$ cat src/rtl/wb_backward_arbiter.sv
// wb_backward_arbiter: round-robin merge of B-channel words
// into one registered master-side stream.
module wb_backward_arbiter #(
    parameter int NUM_IN = 4,
    parameter int IDX_W  = 2,
    parameter int DATA_W = 14
) (
    input  logic                     CLK,
    input  logic                     RST,
    input  logic [NUM_IN*DATA_W-1:0] DATAi,
    input  logic [NUM_IN-1:0]        VALIDi,
    output logic [NUM_IN-1:0]        READYi,
    output logic [DATA_W-1:0]        DATAo,
    output logic                     VALIDo,
    input  logic                     READYo,
    output logic [IDX_W-1:0]         GRANTo
);

    logic [IDX_W-1:0]  r_last;
    logic [IDX_W-1:0]  r_grant;
    logic [DATA_W-1:0] r_data;
    logic              r_valid;

    logic              w_load_en;
    logic              w_found;
    logic [IDX_W-1:0]  w_win;
    logic [IDX_W-1:0]  w_k;
    logic [DATA_W-1:0] w_word;

    assign w_load_en = (~r_valid | READYo) & ~RST;

    // Scan sources starting just after the last winner; first valid wins.
    always_comb begin
        w_found = 1'b0;
        w_win   = '0;
        w_k     = '0;
        for (int i = 1; i <= NUM_IN; i++) begin
            w_k = IDX_W'((int'(r_last) + i) % NUM_IN);
            if (!w_found && VALIDi[w_k]) begin
                w_found = 1'b1;
                w_win   = w_k;
            end
        end
    end

    // Mux the winning word and raise ready only on the winner.
    always_comb begin
        w_word = '0;
        READYi = '0;
        for (int k = 0; k < NUM_IN; k++) begin
            if (w_win == IDX_W'(k)) begin
                w_word    = DATAi[k*DATA_W +: DATA_W];
                READYi[k] = w_load_en & w_found;
            end
        end
    end

    // Output register: load on grant, drain on accept, else hold.
    always_ff @(posedge CLK) begin
        if (RST) begin
            r_valid <= 1'b0;
            r_data  <= '0;
            r_grant <= '0;
            r_last  <= IDX_W'(NUM_IN - 1);
        end else if (w_load_en && w_found) begin
            r_valid <= 1'b1;
            r_data  <= w_word;
            r_grant <= w_win;
            r_last  <= w_win;
        end else if (READYo && r_valid) begin
            r_valid <= 1'b0;
        end
    end

    assign DATAo  = r_data;
    assign VALIDo = r_valid;
    assign GRANTo = r_grant;

endmodule

$ cat config.mk
export PLATFORM = asap7
export DESIGN_NAME = wb_backward_arbiter
export DESIGN_NICKNAME = d
export VERILOG_FILES = /design/src/rtl/wb_backward_arbiter.sv
export SDC_FILE = /design/constraint.sdc
export NUM_CORES = 1
export LEC_CHECK = 0
export ABC_AREA = 1
export BUFFER_PORTS_ARGS = -buffer_cell BUFx2_ASAP7_75t_R
export CAP_MARGIN = 20
export CORE_ASPECT_RATIO = 0.6
export CORE_MARGIN = 1.2
export CORE_UTILIZATION = 53
export CORNER = BC
export CTS_CLUSTER_DIAMETER = 30
export DETAILED_ROUTE_END_ITERATION = 7
export PLACE_DENSITY = 0.83
export REMOVE_ABC_BUFFERS = 1
export SETUP_SLACK_MARGIN = 2.0
export SLEW_MARGIN = 20
export SYNTH_ARGS = -nofsm -noshare
export SYNTH_HDL_FRONTEND = slang
export SYNTH_SLANG_ARGS = --single-unit
$ cat constraint.sdc
# times in ps, capacitances in fF
create_clock -name CLK -period 280 [get_ports CLK]
set_input_delay 56 -clock CLK [delete_from_list [all_inputs] [get_ports CLK]]
set_output_delay 56 -clock CLK [all_outputs]
set_load 2 [all_outputs]
==> impl_metrics.env, run 1 <==
export IMPL_status="finished with violations"
export IMPL_violations="negative setup slack"
export IMPL_initial_core_util_pct=55.7
export IMPL_fin_skew_ps=2.35
export IMPL_yosysTopAreaCellShare_pct=26.9
export IMPL_diodes=0
export IMPL_crit_type="reg2out"
export IMPL_design_core_area_um2=60.9
export IMPL_multi_input_area_um2=25.3
export IMPL_yosys_warnings=1
export IMPL_final_fill_count=307
export IMPL_final_antenna_net_count=0
export IMPL_cp_max_fo=8
export IMPL_wl_per_cell_um=1.83
export IMPL_final_seq_area_um2=5.54
export IMPL_final_common_cell="BUFx2"
export IMPL_ys_ff_latch=19
export IMPL_syn_inst=276
export IMPL_die_h_um=8.60
export IMPL_synthSimpleGateAreaFrac_pct=59.7
export IMPL_dr_wl_m3_um=330
export IMPL_htreeDepth=1
export IMPL_worst_slack_ps=-10.1
export IMPL_gp_congestion=0.574
export IMPL_cts_root_buf="BUFx2"
export IMPL_areaGrowthSynthToFinish_pct=26.4
export IMPL_ys_types=23
export IMPL_worstSkewPairLatency_ps=35
export IMPL_synth_compound_area_share_pct=12.0
export IMPL_grtUsageTotal_pct=8.46
export IMPL_finalCritPeriodShare_pct=104
export IMPL_fin_util_pct=70.5
export IMPL_via_per_inst=6.49
export IMPL_finalSetupViolations=4
export IMPL_drive_gt1_share_pct=40.4
export IMPL_overflow=0
export IMPL_syn_avg_cell_area_um2=0.123
export IMPL_die_area_um2=110
export IMPL_grt_pass1_wl_um=1230
export IMPL_route_vias_total=2714
export IMPL_pin_count=84
export IMPL_worst_pin_slew_ps=64.1
export IMPL_timing_rr_start="r_last[0]"
export IMPL_min_delay_start="READYo"
export IMPL_post_route_min_period_ps=290
export IMPL_grt_max_degree=20
export IMPL_worstHoldPathType="in2reg"
export IMPL_startpoint="r_last[0]"
export IMPL_synth_comb_area_leader="simple AND/OR/NAND/NOR gates"
export IMPL_synth_seq_area_share_pct=16.3
export IMPL_drt_initial_drc_count=48
export IMPL_maxSlewViolCount=0
export IMPL_powerDensity_nw_per_um2=37300
export IMPL_startpoint_type="flip-flop"
export IMPL_hold_violations=0
export IMPL_wl_um=763
export IMPL_firstDrtPassIters=2
export IMPL_dpl_hpwl_um=593
export IMPL_cts_tree="built"
export IMPL_cp_required_ps=224
export IMPL_clkSlewWorstSetupHoldPaths_ps=26
export IMPL_dr_wl_m4_um=87
export IMPL_slew_headroom_pct=80.0
export IMPL_synth_xor_area_share_pct=1.03
export IMPL_cts_buffer_depth=2
export IMPL_synthTopCellsByArea="NAND3x1 (27%), NAND2x1 (21%), DFFHQNx1 (16%)"
export IMPL_final_cell_mix="BUFx2 (83), NAND2x1 (74), NAND3x1 (57), INVx1 (27), BUFx3 (24)"
export IMPL_numClockSinks=19
export IMPL_cts_hold_buf=0
export IMPL_yosys_area_top_type="NAND3x1"
export IMPL_dp_slack_ps=6.43
export IMPL_wl_m2_um=302
export IMPL_rsz0062_at_grt="yes"
export IMPL_synth_adder_area_share_pct=0
export IMPL_nNetsFinal=438
export IMPL_power_mw=1.60
export IMPL_cp_arrival_ps=234
export IMPL_io_buffers=83
export IMPL_total_leakage_power_nw=28.0
export IMPL_fmax_mhz=3450
export IMPL_ir_drop_mv=16.0
export IMPL_max_cap_violations=0
export IMPL_grt_pass1_vias=2669
export IMPL_remaining_drc_errors=0
export IMPL_die_w_um=12.7
export IMPL_cp_end_kind="output port"
export IMPL_cts_made_buffers=3
export IMPL_fp_row_count=22
export IMPL_netlist_area_um2=34.0
-- area by class of cell --
cell class / count / area share (%)
inverter: 28 / 3.02
clock buffer: 4 / 0.679
sequential: 19 / 12.9
tap: 44 / 2.99
multi-input combinational: 210 / 58.9
timing repair buffer: 113 / 21.5
-- worst paths after layout --
check	endpoint	slack, ps	cells after the start
max	READYi[2]	-10	10
min	VALIDo	39	3
max reg2reg	DATAo[4]	12	15
min reg2reg	DATAo[7]	48	3
-- critical path, cell delays in order, from the launching register on --
cell and delay, ps:
DFFHQNx1 42, BUFx6f 19, BUFx6f 17, NAND2x2 9
AOI21x1 15, NOR2x2 18, AOI21x1 17, NAND2x1 11
NAND2x2 13, AND3x1 19, BUFx3 14
-- what timing repair did --
action | CTS | global route
setup endpoints to repair | 4 | 8
resized for setup | 19 | 4
endpoints found under the hold margin | 0 | 0
pin swaps | 20 | 5
setup buffers | 16 | 0
-- sequential cells by signal, summed over array words and instances (netlist names) --
name / count
GRANTo: 2
r_last: 2
VALIDo: 1
DATAo: 14
-- cells in the mapped netlist (all sizes together) --
cell     n
AND3     4
AOI21    8
BUF     19
DFFHQN  19
INV     28
NAND2   93
NAND3   57
NOR2    17
NOR3     1
OA21     3
OA211    3
OAI21   20
OAI22    1
OR2      1
XNOR2    1
XOR2     1
-- kinds of logic (layout without fill, tap and decap cells) --
kind of cell | after synthesis | after routing
AO/OA/AOI/OAI | 35 | 35
XOR/XNOR | 2 | 2
buffers and inverters | 47 | 145
flip-flops | 19 | 19
AND/OR/NAND/NOR | 173 | 173
-- metal layers --
layer / part of all wire (%) / global-route usage [%]
M2: 40 / 19.4
M4: 11 / 3.94
M3: 43 / 15.2
M5: 5.4 / 2.81
M7: 0 / 0
M6: 0 / 0
-- per-stage QoR --
step | cell area (um^2) | hold slack (ps) | setup TNS (ps) | std cells
floorplan | 31.5 | 51.8 | -1840 | 257
global placement | 40.3 | 46.7 | 0 | 398
detailed placement | 40.3 | 46.7 | 0 | 398
CTS | 42.7 | 39.5 | -20.3 | 418
global route | 42.9 | 38.5 | -70.4 | 418
finish | 42.9 | 39.4 | -37.9 | 418
-- where the power goes --
part | total [mW] | internal (mW) | switching (mW)
Clock | 0.0536 | 0.0192 | 0.0344
Combinational | 1.36 | 0.492 | 0.870
Sequential | 0.186 | 0.170 | 0.0157
Note: power is estimated with default switching activity, not from simulation.
==> inputs of run 2 (changes only) <==
==> constraint.sdc (replaced) <==
# times in ps, capacitances in fF
create_clock -name CLK -period 280 [get_ports CLK]
set_input_delay 56 -clock CLK [delete_from_list [all_inputs] [get_ports CLK]]
set_output_delay 56 -clock CLK [all_outputs]
set_load 10 [all_outputs]
==> run 2 against run 1 <==
Compared with the run above: the run still ends with negative setup slack unresolved; power up 15%; global-route usage rose by 0.28 points; wire length grew 16%; sequential share of layout area fell by 0.60 points; flip-flop and latch count unchanged; final cell count grew 3.1%; worst hold slack better by 3.0 ps; maximum frequency down 5.4%; via count up 4.8%.
==> impl_metrics.env, run 2 (synthesis gave the netlist of run 1 again) <==
export IMPL_wl_per_cell_um=2.05
export IMPL_slew_headroom_pct=74.4
export IMPL_nNetsFinal=451
export IMPL_drive_gt1_share_pct=44.7
export IMPL_worst_pin_slew_ps=82.1
export IMPL_cts_tree="built"
export IMPL_whs_path_depth=3
export IMPL_r2r_end="DATAo[4]"
export IMPL_fmax_mhz=3260
export IMPL_die_w_um=12.7
export IMPL_wl_um=882
export IMPL_firstDrtPassIters=4
export IMPL_holdPathEnd="VALIDo"
export IMPL_grt_pass1_vias=2583
export IMPL_grt_max_degree=28
export IMPL_fin_skew_ps=2.75
export IMPL_initial_core_util_pct=55.7
export IMPL_violations="negative setup slack"
export IMPL_cp_required_ps=224
export IMPL_holdWs_ps=42.3
export IMPL_cp_end_kind="output port"
export IMPL_worstPathCellList="BUFx6f > BUFx12f > INVx11 > NAND2x2 > AOI21x1 > NOR2x2 > AOI21x1 > NAND2x1 > NAND2x2 > AND3x1 > BUFx6f"
export IMPL_cts_root_buf="BUFx2"
export IMPL_diodes=0
export IMPL_remaining_drc_errors=0
export IMPL_io_buffers=83
export IMPL_numClockSinks=19
export IMPL_largest_reg_flops=14
export IMPL_post_route_min_period_ps=307
export IMPL_dp_slack_ps=0.299
export IMPL_dpl_hpwl_um=631
export IMPL_min_delay_start="READYo"
export IMPL_route_vias_total=2844
export IMPL_final_common_cell="BUFx2"
export IMPL_die_area_um2=110
export IMPL_final_antenna_net_count=0
export IMPL_power_mw=1.85
export IMPL_powerDensity_nw_per_um2=40900
export IMPL_pin_count=84
export IMPL_grt_pass1_wl_um=1270
export IMPL_grtUsageTotal_pct=8.75
export IMPL_crit_type="reg2out"
export IMPL_ir_drop_mv=24.4
export IMPL_total_leakage_power_nw=30.4
export IMPL_worstSkewPairLatency_ps=35
export IMPL_drt_initial_drc_count=42
export IMPL_r2r_cells=16
export IMPL_cts_made_buffers=3
export IMPL_finalSetupViolations=14
export IMPL_design_core_area_um2=60.9
export IMPL_cts_buffer_depth=2
export IMPL_gp_congestion=0.569
export IMPL_timing_rr_start="r_last[0]"
export IMPL_cp_max_fo=8
export IMPL_cp_slowest_cell="DFFHQNx1"
export IMPL_final_cell_mix="BUFx2 (83), NAND2x1 (67), NAND3x1 (57), BUFx3 (32)"
export IMPL_cp_arrival_ps=251
export IMPL_overflow=0
export IMPL_worstHoldPathType="in2reg"
export IMPL_via_per_inst=6.60
export IMPL_rsz0062_at_grt="yes"
export IMPL_status="finished with violations"
export IMPL_maxSlewViolCount=0
export IMPL_max_stage_delay_ps=41
export IMPL_die_h_um=8.60
export IMPL_htreeDepth=1
export IMPL_hold_violations=0
export IMPL_finalCritPeriodShare_pct=110
export IMPL_startpoint_type="flip-flop"
export IMPL_regToRegSetupSlack_ps=-11
export IMPL_worst_slack_ps=-26.6
export IMPL_areaGrowthSynthToFinish_pct=33.0
export IMPL_final_fill_count=269
export IMPL_fp_row_count=22
export IMPL_clkSlewWorstSetupHoldPaths_ps=25
export IMPL_max_cap_violations=0
run 2: cell types whose count changed in the layout (fill, tap and decap cells not counted), sizes merged:
cell,previous run,this run
BUF,117,130
run 2: critical path: cells and delay by family, from the launching register on:
family | cells | cell delay [ps]
AOI/OAI and AO/OA | 2 | 33
buffers and inverters | 4 | 57
DFF | 1 | 41
and+or+nand+nor | 5 | 74
run 2: metrics by stage:
| step | instances | TNS, ps | util (%) | cell area, um^2 |
|---|---|---|---|---|
| 5_1_grt | 431 | -357 | 74.1 | 45.2 |
| 3_3_place_gp | 400 | 0 | 66.7 | 40.7 |
| 4_1_cts | 412 | -67.1 | 69.2 | 42.2 |
| 3_5_place_dp | 400 | 0 | 66.7 | 40.7 |
| 2_1_floorplan | 257 | -1932 | - | 31.5 |
| 6_report | 431 | -155 | 74.1 | 45.2 |
run 2: area by class of cell:
| cell class | instances | area, um^2 | share of cell area, % |
|---|---|---|---|
| Multi-Input combinational cell | 210 | 25.7 | 56.9 |
| Timing Repair Buffer | 126 | 10.9 | 24.2 |
| Sequential cell | 19 | 5.55 | 12.3 |
| Inverter | 28 | 1.39 | 3.07 |
| Tap cell | 44 | 1.28 | 2.84 |
| Clock buffer | 4 | 0.292 | 0.646 |
run 2: worst max-delay path by stage:
stage / from / to / slack (ps) / cells after the start
finish: r_last[0] / READYi[3] / -27 / 11
global route: r_last[0] / READYi[3] / -33 / 12
CTS: r_last[0] / READYi[2] / -18 / 11
detailed placement: VALIDi[1] / READYi[0] / 0.3 / 11
global placement: VALIDi[3] / READYi[2] / 3 / 11
floorplan: r_last[0] / READYi[0] / -134 / 8
run 2: power by group:
group	leakage, nW	switching [mW]	total (mW)	internal (mW)
combinational	27.2	1.03	1.61	0.577
clock	0.174	0.0336	0.0527	0.0191
sequential	3.04	0.0174	0.188	0.171
run 2: what timing repair did:
| action | 4_1_cts | 5_1_grt |
|---|---|---|
| hold buffers | 0 | 0 |
| pin swaps | 7 | 38 |
| setup buffers | 8 | 20 |
| setup endpoints to repair | 4 | 4 |
| resized for setup | 14 | 29 |
run 2: per-layer routing:
| layer | vias to the layer above | wire length [um] | global-route usage [%] |
|---|---|---|---|
| M7 | - | 0 | 0 |
| M6 | 0 | 0 | 0 |
| M5 | 2 | 38 | 2.28 |
| M4 | 45 | 114 | 4.37 |
| M3 | 208 | 393 | 15.4 |
| M2 | 1489 | 335 | 20.6 |
| M1 | 1100 | - | - |
==> inputs of run 3 (changes only) <==
- CORE_UTILIZATION: 53 -> 54
- CTS_BUF_LIST: not set -> BUFx2_ASAP7_75t_R BUFx4_ASAP7_75t_R BUFx8_ASAP7_75t_R
- PLACE_DENSITY: 0.83 -> 0.84
==> run 3 against run 2 <==
Compared with the run above: the run still ends with negative setup slack unresolved; first-iteration DRC count decreased by 9.5%; non-clock buffer count decreased by 4; largest power group unchanged; register-to-register slack better by 21 ps; global-route usage grew 0.63 points; clock power is 2% higher; worst hold slack worse by 2.1 ps; sequential power hardly changed; sequential share of layout area rose by 0.30 points; maximum frequency increased by 1.4%; critical endpoint is now READYi[0]; combinational power is 7% lower; count of clock-buffer cells in the layout stayed put.
==> impl_metrics.env, run 3 (synthesis gave the netlist of run 1 again) <==
export IMPL_status="finished with violations"
export IMPL_violations="negative setup slack"
export IMPL_cp_arrival_ps=247
export IMPL_use_m3_pct=17.9
export IMPL_crit_type="reg2out"
export IMPL_gr_usage_m4_pct=3.65
export IMPL_powerDensity_nw_per_um2=39300
export IMPL_clkSlewWorstSetupHoldPaths_ps=27
export IMPL_die_w_um=12.6
export IMPL_cp_end_kind="output port"
export IMPL_cts_buffer_depth=2
export IMPL_fin_util_pct=72.9
export IMPL_grtUsageTotal_pct=9.38
export IMPL_cp_slowest_cell="DFFHQNx1"
export IMPL_areaGrowthSynthToFinish_pct=29.5
export IMPL_maxSlewViolCount=0
export IMPL_firstDrtPassIters=4
export IMPL_drt_initial_drc_count=38
export IMPL_final_cell_mix="BUFx2 (83), NAND2x1 (74), NAND3x1 (57), BUFx3 (30), INVx1 (27)"
export IMPL_cts_hold_buf=0
export IMPL_wl_m2_um=317
export IMPL_wl_um=824
export IMPL_final_antenna_net_count=0
export IMPL_worst_pin_slew_ps=60.7
export IMPL_hold_violations=0
export IMPL_power_mw=1.73
export IMPL_via_per_inst=6.61
export IMPL_die_area_um2=108
export IMPL_finalCritPeriodShare_pct=108
export IMPL_worstHoldPathType="in2reg"
export IMPL_m2_usage_pct=21.4
export IMPL_fmax_mhz=3310
export IMPL_nNetsFinal=447
export IMPL_cp_max_fo=5
export IMPL_dpl_hpwl_um=619
export IMPL_wl_per_cell_um=1.93
export IMPL_design_core_area_um2=60.3
export IMPL_dr_wl_m4_um=98
export IMPL_grt_pass1_wl_um=1310
export IMPL_grt_max_degree=27
export IMPL_cts_root_buf="BUFx2"
export IMPL_largest_reg_flops=14
export IMPL_pin_count=84
export IMPL_max_cap_violations=0
export IMPL_startpoint_type="flip-flop"
export IMPL_drive_gt1_share_pct=41.3
export IMPL_post_route_min_period_ps=303
export IMPL_cts_tree="built"
export IMPL_fin_skew_ps=2.99
export IMPL_htreeDepth=1
export IMPL_grt_pass1_vias=2770
export IMPL_worstPathCellList="BUFx6f > BUFx6f > XOR2x1 > NOR2x1 > OAI22x1 > NOR2x1 > NOR2x2 > AND3x1 > BUFx6f"
export IMPL_gp_congestion=0.594
export IMPL_worstSkewPairLatency_ps=35
export IMPL_dr_wl_m3_um=367
export IMPL_rsz0062_at_grt="yes"
export IMPL_max_stage_delay_ps=47
export IMPL_remaining_drc_errors=0
export IMPL_io_buffers=83
export IMPL_crit_top_cell="BUFx6f"
export IMPL_fp_row_count=22
export IMPL_cts_made_buffers=3
export IMPL_final_common_cell="BUFx2"
export IMPL_numClockSinks=19
export IMPL_finalSetupViolations=4
export IMPL_worst_slack_ps=-22.5
export IMPL_diodes=0
export IMPL_ir_drop_mv=16.1
export IMPL_total_leakage_power_nw=29.1
export IMPL_route_vias_total=2821
export IMPL_die_h_um=8.54
export IMPL_initial_core_util_pct=56.3
export IMPL_overflow=0
export IMPL_slew_headroom_pct=81.0
export IMPL_grt_busiest_layer="M2"
export IMPL_cp_required_ps=224
## run 3: changes by cell type in the layout (fill, tap and decap cells not counted), moves of 2 or more
cell,change
NOR2x1,+2
BUFx3,-2
NAND2x2,-7
NAND2x1,+7
NOR2x2,-2
## run 3: metrics by stage
| stage | instances | setup slack, ps | TNS, ps | cell area (um^2) | hold WS (ps) |
|---|---|---|---|---|---|
| 6_report | 427 | -22.5 | -88.4 | 44.0 | 40.3 |
| 5_1_grt | 427 | -30.9 | -120 | 44.0 | 39.7 |
| 4_1_cts | 424 | -18.4 | -71.4 | 43.4 | 40.2 |
| 3_5_place_dp | 402 | -0.448 | -0.484 | 40.7 | 46.9 |
| 3_3_place_gp | 402 | -0.329 | -0.329 | 40.7 | 46.4 |
| 2_1_floorplan | 257 | -134 | -1932 | 31.5 | 51.9 |
## run 3: layout make-up
class / count / area [um^2]
Timing Repair Buffer: 122 / 10.4
Inverter: 28 / 1.30
Tap cell: 44 / 1.28
Clock buffer: 4 / 0.292
Sequential cell: 19 / 5.54
Multi-Input combinational cell: 210 / 25.2
Fill cell: 299 / 16.3
## run 3: power by group
part | switching (mW) | total [mW] | internal [mW]
registers | 0.0171 | 0.188 | 0.170
logic | 0.987 | 1.49 | 0.499
clock network | 0.0346 | 0.0538 | 0.0192
total | 1.04 | 1.73 | 0.689
## run 3: repair_timing
action | 4_1_cts | 5_1_grt
setup buffers | 17 | 4
cloned | 1 | 0
pin swaps | 16 | 9
endpoints found under the setup margin | 4 | 18
resized for setup | 23 | 5
## run 3: path summary, 6_finish.rpt
| path | from | to | slack [ps] | depth (start not counted) |
|---|---|---|---|---|
| max | r_last[0] | READYi[0] | -23 | 9 |
| max reg2reg | r_last[0] | r_last[1] | 11 | 12 |
| min | READYo | VALIDo | 40 | 3 |
| min reg2reg | DATAo[8] | DATAo[8] | 48 | 3 |
## run 3: worst max-delay path, delay by kind of cell, from the launching register on
kind	cells	cell delay (ps)
simple gates	4	70
buf+inv	3	51
flops	1	47
xor+xnor	1	23
compound gates	1	15
## run 3: per-layer routing
layer | vias up | share of wire [%]
M7 | - | 0
M6 | 0 | 0
M5 | 0 | 5.1
M4 | 49 | 12
M3 | 200 | 45
M2 | 1481 | 38
M1 | 1091 | -
